## src/rtl/sprite_blitter_pkg.sv

```systemverilog
// Shared CHIP-8 display constants, draw-engine state encoding and sprite row extraction.
// Used by sprite_blitter and sprite_row_shifter.
package sprite_blitter_pkg;

    localparam int FB_W        = 64;
    localparam int FB_H        = 32;
    localparam int SPRITE_ROWS = 15;
    localparam int SPRITE_BITS = SPRITE_ROWS * 8;

    typedef enum logic [1:0] {
        IDLE  = 2'd0,
        CLEAR = 2'd1,
        DRAW  = 2'd2,
        DONE  = 2'd3
    } state_t;

    // Row idx sits at the top byte after shifting; idx past the last row yields zero.
    function automatic logic [7:0] sprite_row(input logic [SPRITE_BITS-1:0] data,
                                              input logic [3:0]             idx);
        logic [SPRITE_BITS-1:0] shifted;
        shifted = data << {idx, 3'b000};
        return shifted[SPRITE_BITS-1 -: 8];
    endfunction

endpackage

```

## src/rtl/sprite_row_shifter.sv

```systemverilog
// Places one 8-pixel sprite row at column x0 of a framebuffer row.
// SPRITE_WRAP_EN: pixels past the right edge wrap to column 0; otherwise they are clipped.
module sprite_row_shifter
    import sprite_blitter_pkg::*;
(
    input  logic [7:0]      row_i,
    input  logic [5:0]      x0,
    output logic [FB_W-1:0] mask
);

    logic [FB_W-1:0] placed;

    assign placed = {row_i, {(FB_W-8){1'b0}}};

`ifdef SPRITE_WRAP_EN
    // Rotate right; a left shift by 64 (x0 == 0) contributes nothing.
    assign mask = (placed >> x0) | (placed << (7'(FB_W) - {1'b0, x0}));
`else
    assign mask = placed >> x0;
`endif

endmodule

```

## src/rtl/sprite_blitter.sv

```systemverilog
// CHIP-8 draw engine: clear/XOR-draw into a 64x32 framebuffer, collision flag for VF,
// registered row-scan read port. SPRITE_WRAP_EN selects wrapping instead of clipping.
module sprite_blitter
    import sprite_blitter_pkg::*;
(
    input  logic                   clk,
    input  logic                   rst,
    input  logic                   gpu_clear,
    input  logic                   gpu_draw,
    input  logic [7:0]             vx,
    input  logic [7:0]             vy,
    input  logic [3:0]             n_bits,
    input  logic [SPRITE_BITS-1:0] sprite_data,
    output logic                   busy,
    output logic                   done,
    output logic [7:0]             vf_out,
    input  logic [4:0]             scan_row,
    output logic [FB_W-1:0]        scan_data
);

    state_t                 state;
    logic [5:0]             x0;
    logic [4:0]             y0;
    logic [3:0]             n;
    logic [SPRITE_BITS-1:0] sprite;
    logic [4:0]             idx;
    logic                   coll;
    logic                   is_draw;
    logic [FB_W-1:0]        fb [FB_H];

    logic [7:0]             cur_row;
    logic [FB_W-1:0]        mask;
    logic [4:0]             y_row;
    logic                   row_ok;
    logic                   unused_bits;

    // Origins are taken modulo the screen size, so the upper coordinate bits are dropped.
    assign unused_bits = ^{vx[7:6], vy[7:5]};

    assign cur_row = sprite_row(sprite, idx[3:0]);

    sprite_row_shifter u_shifter (
        .row_i (cur_row),
        .x0    (x0),
        .mask  (mask)
    );

`ifdef SPRITE_WRAP_EN
    always_comb begin
        y_row  = y0 + idx;
        row_ok = 1'b1;
    end
`else
    logic [5:0] y_sum;

    always_comb begin
        y_sum  = {1'b0, y0} + {1'b0, idx};
        y_row  = y_sum[4:0];
        row_ok = ~y_sum[5];
    end
`endif

    always_ff @(posedge clk) begin
        if (rst) begin
            state     <= IDLE;
            busy      <= 1'b0;
            done      <= 1'b0;
            vf_out    <= '0;
            scan_data <= '0;
            x0        <= '0;
            y0        <= '0;
            n         <= '0;
            sprite    <= '0;
            idx       <= '0;
            coll      <= 1'b0;
            is_draw   <= 1'b0;
            for (int unsigned r = 0; r < FB_H; r++) begin
                fb[r] <= '0;
            end
        end else begin
            // Non-blocking read returns the row as it was before this cycle's write.
            scan_data <= fb[scan_row];
            done      <= 1'b0;

            unique case (state)
                IDLE: begin
                    if (gpu_clear || gpu_draw) begin
                        x0      <= vx[5:0];
                        y0      <= vy[4:0];
                        n       <= n_bits;
                        sprite  <= sprite_data;
                        idx     <= '0;
                        coll    <= 1'b0;
                        busy    <= 1'b1;
                        is_draw <= ~gpu_clear;
                        if (gpu_clear)
                            state <= CLEAR;
                        else if (n_bits == 4'd0)
                            state <= DONE;
                        else
                            state <= DRAW;
                    end
                end

                CLEAR: begin
                    fb[idx] <= '0;
                    idx     <= idx + 5'd1;
                    if (idx == 5'(FB_H - 1))
                        state <= DONE;
                end

                DRAW: begin
                    if (row_ok) begin
                        coll       <= coll | (|(fb[y_row] & mask));
                        fb[y_row]  <= fb[y_row] ^ mask;
                    end
                    idx <= idx + 5'd1;
                    if (idx[3:0] == n - 4'd1)
                        state <= DONE;
                end

                DONE: begin
                    done  <= 1'b1;
                    busy  <= 1'b0;
                    state <= IDLE;
                    if (is_draw)
                        vf_out <= {7'b0, coll};
                end

                default: state <= IDLE;
            endcase
        end
    end

endmodule

```

## config.mk

```make
export PLATFORM = ihp-sg13g2
export DESIGN_NAME = sprite_blitter
export DESIGN_NICKNAME = d
export VERILOG_FILES = /design/src/rtl/sprite_blitter_pkg.sv /design/src/rtl/sprite_row_shifter.sv /design/src/rtl/sprite_blitter.sv
export SDC_FILE = /design/constraint.sdc
export NUM_CORES = 2
export LEC_CHECK = 0
export BUFFER_PORTS_ARGS = -buffer_cell sg13g2_buf_2
export CAP_MARGIN = 20
export CORE_ASPECT_RATIO = 2
export CORE_MARGIN = 18
export CORE_UTILIZATION = 50
export DETAILED_ROUTE_END_ITERATION = 10
export GPL_TIMING_DRIVEN = 0
export HOLD_SLACK_MARGIN = 0.12
export PLACE_DENSITY = 0.68
export SYNTH_ARGS = -nofsm -noshare
export SYNTH_HDL_FRONTEND = slang
export SYNTH_SLANG_ARGS = --single-unit
```

## constraint.sdc

```tcl
create_clock -name clk -period 2.77 [get_ports clk]
set_input_delay 0 -clock clk [delete_from_list [all_inputs] [get_ports clk]]
set_output_delay 0 -clock clk [all_outputs]
set_load 0.005 [all_outputs]
```

## ihp-sg13g2_excerpts/config.mk

```make
# Excerpt of ihp-sg13g2/config.mk
# The design's config.mk overrides what is set with ?=.
export DONT_USE_CELLS += \
sg13g2_lgcp_1 \
sg13g2_sighold \
sg13g2_slgcp_1 \
sg13g2_dfrbp_2
export IO_PLACER_V ?= Metal2
export IO_PLACER_H ?= Metal3
export CORE_MARGIN ?= 17.5
export PLACE_DENSITY ?= 0.65
export MIN_ROUTING_LAYER    ?= Metal2
export MAX_ROUTING_LAYER    ?= Metal5
```

## ihp-sg13g2_excerpts/tech.lef

```lef
# Excerpt of ihp-sg13g2/lef/sg13g2_tech.lef
LAYER Metal1
  TYPE ROUTING ;
  DIRECTION HORIZONTAL ;
  PITCH 0.42 ;
  WIDTH 0.16 ;
END Metal1
LAYER Metal2
  TYPE ROUTING ;
  DIRECTION VERTICAL ;
  PITCH 0.48 ;
  WIDTH 0.20 ;
END Metal2
LAYER Metal3
  TYPE ROUTING ;
  DIRECTION HORIZONTAL ;
  PITCH 0.42 ;
  WIDTH 0.20 ;
END Metal3
LAYER Metal4
  TYPE ROUTING ;
  DIRECTION VERTICAL ;
  PITCH 0.48 ;
  WIDTH 0.20 ;
END Metal4
LAYER Metal5
  TYPE ROUTING ;
  DIRECTION HORIZONTAL ;
  PITCH 0.42 ;
  WIDTH 0.20 ;
END Metal5
# Excerpt of ihp-sg13g2/lef/sg13g2_stdcell.lef
SITE CoreSite
  CLASS CORE ;
  SIZE 0.48 BY 3.78 ;
END CoreSite
```

## ihp-sg13g2_excerpts/setRC.tcl

```tcl
# Excerpt of ihp-sg13g2/setRC.tcl
# Resistance in kohm and capacitance in pF, per um of wire. Final timing uses extracted values instead.
set_layer_rc -layer Metal2 -resistance 2.53519E-03 -capacitance 1.69121E-04
set_layer_rc -layer Metal3 -resistance 1.54329E-03 -capacitance 1.82832E-04
set_layer_rc -layer Metal4 -resistance 6.31424E-04 -capacitance 1.66454E-04
set_layer_rc -layer Metal5 -resistance 6.84051E-04 -capacitance 8.57431E-05
set_wire_rc -signal -resistance 2.07259E-03 -capacitance 1.73072E-04
set_wire_rc -clock -resistance 2.48603E-03 -capacitance 1.44812E-04
```

## ihp-sg13g2_excerpts/cells.lib

```liberty
/* Parts of the Liberty data used for synthesis and timing (excerpt, values as in the source).
   Cells: for some kinds of gate, the type with the most instances after synthesis. Some cells of
   the worst setup path after synthesis are included. Delay tables are given for some arcs of that
   path, cut to the rows and columns near its slews and loads. Of an arc's conditions, only those
   that set its delay on the path are kept. Everything else is left out. */
/* ihp-sg13g2/lib/sg13g2_stdcell_typ_1p20V_25C.lib */
library (sg13g2_stdcell_typ_1p20V_25C) {
  delay_model : table_lookup;
  capacitive_load_unit (1,pf);
  leakage_power_unit : "1pW";
  time_unit : "1ns";
  voltage_unit : "1V";
  nom_temperature : 25;
  nom_voltage : 1.2;
  operating_conditions (sg13g2_stdcell_typ_1p20V_25C) {
    process : 1;
    temperature : 25;
    voltage : 1.2;
  }
  lu_table_template (TIMING_DELAY_7x7ds1) {
    variable_1 : input_net_transition;
    variable_2 : total_output_net_capacitance;
  }
  cell (sg13g2_a22oi_1) {
    area : 10.8486;
    pin (Y) {
      direction : "output";
      function : "!((A1*A2)+(B1*B2))";
      timing () {
        related_pin : "B1";
        timing_sense : negative_unate;
        timing_type : combinational;
        when : "(A1 * !A2)";
        cell_rise (TIMING_DELAY_7x7ds1) {
          index_1 ("0.0186, 0.0966");
          index_2 ("0.001, 0.0234, 0.039");
          values ( \
            "0.0570122, 0.189285, 0.279486", \
            "0.0875936, 0.225227, 0.315707" \
          );
        }
      }
    }
    pin (A1) {
      direction : "input";
      capacitance : 0.00310361;
      rise_capacitance : 0.00308057;
      fall_capacitance : 0.00312665;
    }
    pin (A2) {
      direction : "input";
      capacitance : 0.00309569;
      rise_capacitance : 0.00314706;
      fall_capacitance : 0.00304433;
    }
    pin (B1) {
      direction : "input";
      capacitance : 0.00303787;
      rise_capacitance : 0.00317505;
      fall_capacitance : 0.0029007;
    }
    pin (B2) {
      direction : "input";
      capacitance : 0.00301539;
      rise_capacitance : 0.00307879;
      fall_capacitance : 0.002952;
    }
  }
  cell (sg13g2_and4_1) {
    area : 14.5152;
    pin (X) {
      direction : "output";
      function : "(A*B*C*D)";
      timing () {
        related_pin : "D";
        timing_sense : positive_unate;
        timing_type : combinational;
        cell_rise (TIMING_DELAY_7x7ds1) {
          index_1 ("0.0966, 0.174");
          index_2 ("0.001, 0.0234");
          values ( \
            "0.167619, 0.250848", \
            "0.188147, 0.272422" \
          );
        }
      }
    }
    pin (A) {
      direction : "input";
      capacitance : 0.00236977;
      rise_capacitance : 0.0023564;
      fall_capacitance : 0.00238314;
    }
    pin (B) {
      direction : "input";
      capacitance : 0.00249579;
      rise_capacitance : 0.00253026;
      fall_capacitance : 0.00246131;
    }
    pin (C) {
      direction : "input";
      capacitance : 0.00249119;
      rise_capacitance : 0.00253497;
      fall_capacitance : 0.00244741;
    }
    pin (D) {
      direction : "input";
      capacitance : 0.00249915;
      rise_capacitance : 0.00255237;
      fall_capacitance : 0.00244592;
    }
  }
  cell (sg13g2_buf_1) {
    area : 7.2576;
    cell_leakage_power : 110.317;
    pin (X) {
      direction : "output";
      function : "A";
    }
    pin (A) {
      direction : "input";
      capacitance : 0.00226339;
      rise_capacitance : 0.00229273;
      fall_capacitance : 0.00223405;
    }
  }
  cell (sg13g2_buf_2) {
    area : 9.072;
    pin (X) {
      direction : "output";
      function : "A";
      timing () {
        related_pin : "A";
        timing_sense : positive_unate;
        timing_type : combinational;
        cell_rise (TIMING_DELAY_7x7ds1) {
          index_1 ("0.0186, 0.0966, 0.174");
          index_2 ("0.078, 0.1296");
          values ( \
            "0.169967, 0.241918", \
            "0.20844, 0.280341", \
            "0.234213, 0.306203" \
          );
        }
      }
    }
    pin (A) {
      direction : "input";
      capacitance : 0.00261926;
      rise_capacitance : 0.002663;
      fall_capacitance : 0.00257552;
    }
  }
  cell (sg13g2_dfrbpq_1) {
    area : 48.9888;
    cell_leakage_power : 510.516;
    pin (Q) {
      direction : "output";
      function : "IQ";
      timing () {
        related_pin : "CLK";
        timing_sense : non_unate;
        timing_type : rising_edge;
        cell_rise (TIMING_DELAY_7x7ds1) {
          index_1 ("0.0186, 0.0966, 0.174");
          index_2 ("0.001, 0.0234, 0.039");
          values ( \
            "0.156312, 0.221556, 0.264872", \
            "0.193883, 0.259702, 0.303134", \
            "0.219552, 0.28525, 0.328671" \
          );
        }
      }
    }
    pin (CLK) {
      direction : "input";
      capacitance : 0.00276968;
      rise_capacitance : 0.00296935;
      fall_capacitance : 0.00253673;
    }
    pin (D) {
      direction : "input";
      capacitance : 0.00141962;
      rise_capacitance : 0.00140953;
      fall_capacitance : 0.00142972;
    }
    pin (RESET_B) {
      direction : "input";
      capacitance : 0.00508666;
      rise_capacitance : 0.00509659;
      fall_capacitance : 0.00507838;
    }
    ff (IQ,IQN) {
      clear : "RESET_B'";
      clocked_on : "CLK";
      next_state : "D";
    }
  }
  cell (sg13g2_mux4_1) {
    area : 38.1024;
    cell_leakage_power : 464.975;
    pin (X) {
      direction : "output";
      function : "(A0*(!S0*!S1))+(A1*(S0*!S1))+(A2*(!S0*S1))+(A3*(S0*S1))";
      timing () {
        related_pin : "S0";
        timing_sense : negative_unate;
        timing_type : combinational;
        when : "(A2 * !A3 * S1)";
        cell_fall (TIMING_DELAY_7x7ds1) {
          index_1 ("0.174, 0.3294");
          index_2 ("0.001, 0.0234, 0.039");
          values ( \
            "0.259685, 0.3404, 0.380296", \
            "0.296848, 0.377372, 0.417106" \
          );
        }
      }
    }
    pin (A0) {
      direction : "input";
      capacitance : 0.0027824;
      rise_capacitance : 0.00282588;
      fall_capacitance : 0.00273892;
    }
    pin (A1) {
      direction : "input";
      capacitance : 0.00275974;
      rise_capacitance : 0.00280055;
      fall_capacitance : 0.00271894;
    }
    pin (A2) {
      direction : "input";
      capacitance : 0.00278105;
      rise_capacitance : 0.0028228;
      fall_capacitance : 0.0027393;
    }
    pin (A3) {
      direction : "input";
      capacitance : 0.00284281;
      rise_capacitance : 0.00288339;
      fall_capacitance : 0.00280222;
    }
    pin (S0) {
      direction : "input";
      capacitance : 0.00824878;
      rise_capacitance : 0.00983066;
      fall_capacitance : 0.0066669;
    }
    pin (S1) {
      direction : "input";
      capacitance : 0.00501805;
      rise_capacitance : 0.0050733;
      fall_capacitance : 0.0049628;
    }
  }
  cell (sg13g2_nand3b_1) {
    area : 12.7008;
    cell_leakage_power : 134.524;
    pin (Y) {
      direction : "output";
      function : "!(!A_N*B*C)";
    }
    pin (A_N) {
      direction : "input";
      capacitance : 0.00222256;
      rise_capacitance : 0.00225252;
      fall_capacitance : 0.00219259;
    }
    pin (B) {
      direction : "input";
      capacitance : 0.00297309;
      rise_capacitance : 0.00307879;
      fall_capacitance : 0.00286738;
    }
    pin (C) {
      direction : "input";
      capacitance : 0.00298984;
      rise_capacitance : 0.00311115;
      fall_capacitance : 0.00286853;
    }
  }
  cell (sg13g2_nand4_1) {
    area : 10.8864;
    pin (Y) {
      direction : "output";
      function : "!(A*B*C*D)";
      timing () {
        related_pin : "B";
        timing_sense : negative_unate;
        timing_type : combinational;
        cell_fall (TIMING_DELAY_7x7ds1) {
          index_1 ("0.0186, 0.0966, 0.174");
          index_2 ("0.001, 0.0234");
          values ( \
            "0.0712232, 0.249198", \
            "0.0971045, 0.281225", \
            "0.115536, 0.311595" \
          );
        }
      }
    }
    pin (A) {
      direction : "input";
      capacitance : 0.00287103;
      rise_capacitance : 0.00290247;
      fall_capacitance : 0.00283958;
    }
    pin (B) {
      direction : "input";
      capacitance : 0.00301034;
      rise_capacitance : 0.00310698;
      fall_capacitance : 0.00291369;
    }
    pin (C) {
      direction : "input";
      capacitance : 0.00302907;
      rise_capacitance : 0.00313842;
      fall_capacitance : 0.00291972;
    }
    pin (D) {
      direction : "input";
      capacitance : 0.00299934;
      rise_capacitance : 0.00312127;
      fall_capacitance : 0.00287742;
    }
  }
  cell (sg13g2_o21ai_1) {
    area : 9.072;
    cell_leakage_power : 126.64;
    pin (Y) {
      direction : "output";
      function : "!((A1+A2)*B1)";
    }
    pin (A1) {
      direction : "input";
      capacitance : 0.00337155;
      rise_capacitance : 0.00346418;
      fall_capacitance : 0.00327892;
    }
    pin (A2) {
      direction : "input";
      capacitance : 0.0033406;
      rise_capacitance : 0.00352754;
      fall_capacitance : 0.00315366;
    }
    pin (B1) {
      direction : "input";
      capacitance : 0.00320963;
      rise_capacitance : 0.00329962;
      fall_capacitance : 0.00311964;
    }
  }
  cell (sg13g2_xor2_1) {
    area : 14.5152;
    pin (X) {
      direction : "output";
      function : "(A^B)";
      timing () {
        related_pin : "B";
        timing_sense : positive_unate;
        timing_type : combinational;
        when : "!A";
        cell_rise (TIMING_DELAY_7x7ds1) {
          index_1 ("0.0186, 0.0966");
          index_2 ("0.001, 0.0234");
          values ( \
            "0.0748588, 0.203347", \
            "0.106176, 0.236836" \
          );
        }
      }
    }
    pin (A) {
      direction : "input";
      capacitance : 0.00574527;
      rise_capacitance : 0.00581365;
      fall_capacitance : 0.00567688;
    }
    pin (B) {
      direction : "input";
      capacitance : 0.00513561;
      rise_capacitance : 0.00521677;
      fall_capacitance : 0.00505445;
    }
  }
}
```

---- Use of the excerpt's cells after synthesis ----
instances and area
  cell                           number  total area (um^2)
  dfrbpq_1                       2,259   110,665.7
  o21ai_1                        2,197   19,931.2
  nand3b_1                       1,318   16,739.7
  mux4_1                         1,179   44,922.7
  buf_1                          533     3,868.3
  buf_2                          193     1,750.9
  nand4_1                        120     1,306.4
  xor2_1                         30      435.5
  a22oi_1                        24      260.4
  and4_1                         13      188.7
  types not in the excerpt (31)  4,039   44,888.3
  all cells                      11,905  244,957.6

---- Cell delays on the worst setup path before layout ----
Ideal clock, no wire load.
start of the path
  kind .................................... reg2reg
  launch clock arrival .................... 0.0000 ns
arc by arc
  cell      pins      edges         input transition (ns)  fanout  load (pF)  cell delay (ns)
  dfrbpq_1  CLK -> Q  rise -> rise  0.0000                 1       0.0087     0.1698
  buf_8     A -> X    rise -> rise  0.0467                 6       0.0301     0.0810
  buf_8     A -> X    rise -> rise  0.0296                 10      0.0569     0.0832
  buf_8     A -> X    rise -> rise  0.0418                 10      0.0587     0.0898
  xor2_1    B -> X    rise -> rise  0.0431                 2       0.0174     0.1794
  buf_8     A -> X    rise -> rise  0.1705                 7       0.0549     0.1391
  buf_2     A -> X    rise -> rise  0.0465                 10      0.0983     0.2120
  mux4_1    S0 -> X   rise -> fall  0.2082                 1       0.0027     0.2741
  mux2_1    A0 -> X   fall -> fall  0.0404                 1       0.0028     0.1120
  mux4_1    A3 -> X   fall -> fall  0.0351                 2       0.0083     0.2046
  mux2_1    A0 -> X   fall -> fall  0.0552                 1       0.0029     0.1184
  a22oi_1   B1 -> Y   fall -> rise  0.0358                 1       0.0031     0.0763
  nand4_1   B -> Y    rise -> fall  0.0688                 1       0.0030     0.1043
  nor4_1    A -> Y    fall -> rise  0.0787                 1       0.0026     0.1539
  and4_1    D -> X    rise -> rise  0.1076                 1       0.0029     0.1777
  a221oi_1  B1 -> Y   rise -> fall  0.0394                 1       0.0014     0.0560
end of the path
  arrival time ............................ 2.2314 ns
  required time ........................... 2.6385 ns
  setup slack ............................. 0.4071 ns

==> run_results.csv <==
group,metric,value,unit
pwr,comb_power_share,0.216,
yosys,synth_comb_area_leader,"multiplexers",
yosys,synthXorXnorAreaFrac,0.00427,
place,finalWeightedCongestion,0.768,
clock_tree,cts_tree,"built",
critical_path,crit_chain,"buf_1 -> buf_1 -> buf_2 -> buf_1 -> buf_1 -> buf_1 -> buf_1 -> buf_1 -> buf_8 -> nand2b_1 -> a21oi_1",
critical_path,cp-end-kind,"flip-flop",
timing,fin_crit,4.25,ns
pwr,power.share.clock,0.328,
critical_path,cpMostUsedCell,"buf_1",
global_route,use_metal2,0.594,
yosys,syn-cell-area,0.245,sq mm
timing,timing.fmax,0.235,GHz
global_route,grt_usage,0.303,
yosys,yosys_warnings,1,
timing,finalMaxSlewViolations,0,
cells_and_area,layout.nets,16900,
floorplan,die_area,0.545,sq mm
yosys,ys_ff_latch,2259,
place,io_buffers,203,
detailed_routing,wl,1350000,um
global_route,metal3_usage,0.311,
detailed_routing,post_drt_wl_per_cell,80.4,um
global_route,grt_pass1_vias,122000,
global_route,grt_max_degree,9,
timing,slew-limit-headroom,0.523,
detailed_routing,drt-initial-drc-count,30100,
yosys,muxShareOfSynthArea,0.191,
critical_path,critPathLaunchType,"primary input",
timing,fin_hold_ws,0.305,ns
clock_tree,clock-sinks,2259,
detailed_routing,route.detailed.drc,0,
global_route,grt_pass1_wl,1630000,um
yosys,yosys.cell_types.count,41,
clock_tree,clock_path_buffers,4,
timing,setup_slack,-1.48,ns
hold_path,hold_path.class,"flip-flop to flip-flop",
floorplan,core-area,0.488,sq mm
critical_path,crit_arrival,4.54,ns
cells_and_area,layout-drive-gt1-share,0.155,
yosys,synth_compound_area_frac,0.0935,
pwr,p_per_area,312,mW/mm^2
clock_tree,root_buffer,"buf_16",
run_status,violations,"fanout limit, setup timing",
global_route,grtUsagemetal4,0.355,
clock_tree,htree_num_levels,6,
pwr,switching_share,0.232,
clock_tree,clk_pin_slew,0.02,ns
place,post-place-ws,-4.24,ns
clock_tree,clock_latency,0.52,ns
floorplan,tapCellCount,0,
pwr,ir_drop,13500,uV
place,dp_hpwl,1120000,um
pwr,p_int,75.2,mW
cells_and_area,fin_area,0.314,sq mm
critical_path,crit_family,"buffers and inverters",
yosys,seq_area_frac_synth,0.452,
floorplan,die_x,531,um
floorplan,dieHeight,1030,um
place,postPlaceCellArea,0.274,sq mm
floorplan,start_util,0.502,
critical_path,worstPathRequired,3.06,ns
timing,finalClockSkew,0.0572,ns
critical_path,cpPeakStageDelay,0.67,ns
global_route,overflow,0,
yosys,syn_inst,11900,
critical_path,critical_path_buf_inv_count,9,
pwr,leakagePower,13500,nW
cells_and_area,syn_to_final_growth,28.1,%
detailed_routing,via_count,152000,
cells_and_area,final_util,0.643,
yosys,syn_area_per_cell,20.6,sq um
global_route,grt_antenna_before_repair,28,
global_route,grt-busiest-layer,"Metal2",
floorplan,row_count,261,
yosys,synth-simple-area-share,0.167,
critical_path,critPathSlowestCell,"buf_1",
clock_tree,cts_made_buffers,356,
cells_and_area,fillers,22500,
floorplan,io_pins,223,
critical_path,cp_max_fo,8,
run,max_cap_viol_count,0,
timing,finalCritPeriodShare,1.53,
timing,hold_violations,0,
timing,finalSetupViolations,2118,
detailed_routing,first_pass_iters,11,
critical_path,worstSetupPathType,"primary input to flip-flop",
yosys,synthFlopType,"dfrbpq_1",
timing,drv_fanout,7,
detailed_routing,viasPerCell,9.05,
timing,rsz0062_at_grt,"true",
pwr,switching_power,22.7,mW
pwr,power_frac_seq,0.455,
timing,finalSetupTns,-1403.02,ns
run_status,status,"finished with violations",
timing,worstMarginPinSlew,1.20,ns
detailed_routing,postRouteAntennaNets,0,
worst min-delay path: stages (launching register included):
cell and delay, ns:
dfrbpq_1 0.17, nand2_1 0.04, a21oi_1 0.06
path summary, 6_finish.rpt:
path | start | to | slack (ns) | cells past startpoint
setup reg to reg | idx[1] | coll | -1.09 | 23
setup / recovery | scan_row[1] | scan_data[32] | -1.48 | 11
hold reg to reg | sprite[110] | sprite[110] | 0.30 | 2
hold / removal | sprite[110] | sprite[110] | 0.30 | 2
registers in the layout, summed over array words and instances (netlist names):
register	cells
x0	6
state	2
fb	2048
scan_data	64
busy	1
vf_out	1
is_draw	1
idx	5
n	4
coll	1
done	1
sprite	120
y0	5
kinds of logic after synthesis:
logic type / after synthesis
compound gates: 2502
xor+xnor: 72
buf+inv: 1575
flops: 2259
mux: 1278
other cells: 2
simple gates: 4217
stage by stage:
| stage | instances | power (mW) |
|---|---|---|
| after global placement | 14400 | 59.5 |
| after CTS | 16600 | 94.6 |
| after global routing | 16800 | 97.3 |
| after detailed placement | 15700 | 61.5 |
| after floorplan | 14200 | 53.8 |
| final | 16800 | 97.9 |
layer usage:
layer | wire length, um | up-vias
Metal1 | - | 53800
Metal2 | 468000 | 73000
Metal3 | 377000 | 18500
Metal4 | 463000 | 6597
Metal5 | 42400 | -
synth_stat cells (42+ instances only):
cell type	instances	area share
a21oi_1	249	0.0092
and2_1	45	0.0017
buf_1	533	0.016
buf_2	193	0.0071
buf_4	366	0.022
buf_8	432	0.042
dfrbpq_1	2259	0.45
mux2_1	99	0.0073
mux4_1	1179	0.18
nand2_1	1309	0.039
nand2_2	109	0.0048
nand2b_1	815	0.030
nand3_1	213	0.0079
nand3b_1	1318	0.068
nand4_1	120	0.0053
nor2_1	157	0.0047
o21ai_1	2197	0.081
xnor2_1	42	0.0025
cell type report:
cell class | count | area, sq um | area share
buffer | 1548 | 26200 | 0.0834
multi-input combinational | 8069 | 112000 | 0.357
sequential | 2259 | 111000 | 0.353
antenna | 47 | 256 | 0.000815
timing repair buffer | 2195 | 30100 | 0.0960
tie | 2266 | 16400 | 0.0524
inverter | 21 | 116 | 0.000370
clock buffer | 394 | 17900 | 0.0570
layout by cell type (no fill, tap or decap), drive strengths merged, types with 26 or more instances in the layout:
cell	netlist	routed
mux4	1179	1179
nand4	120	120
nand3b	1318	1318
nand3	213	213
xor2	30	30
o21ai	2197	2197
dlygate4sd3	0	326
nor2b	26	26
buf	1554	3811
tiehi	1	2259
antennanp	0	47
and2	47	47
nand2	1418	1418
a21oi	251	251
mux2	99	99
xnor2	42	42
nor2	161	161
nand2b	815	815
dfrbpq	2259	2259
nor3	26	26
power by group through the flow:
| stage | Sequential, mW | Combinational (mW) | Clock (mW) |
|---|---|---|---|
| after global placement | 44.9 | 14.5 | 0 |
| final | 44.6 | 21.2 | 32.1 |
| after detailed placement | 44.9 | 16.5 | 0 |
| after global routing | 44.6 | 20.2 | 32.5 |
| after CTS | 44.6 | 18.7 | 31.3 |
| after floorplan | 44.9 | 8.96 | 0 |
timing repair:
item,in CTS,in global routing
pin swaps,118,100
endpoints found under the hold margin,339,0
setup buffers,198,149
resized for setup,1161,604
hold buffers,326,0
setup endpoints to repair,2112,2110
Power figures use the tool's default switching activity.
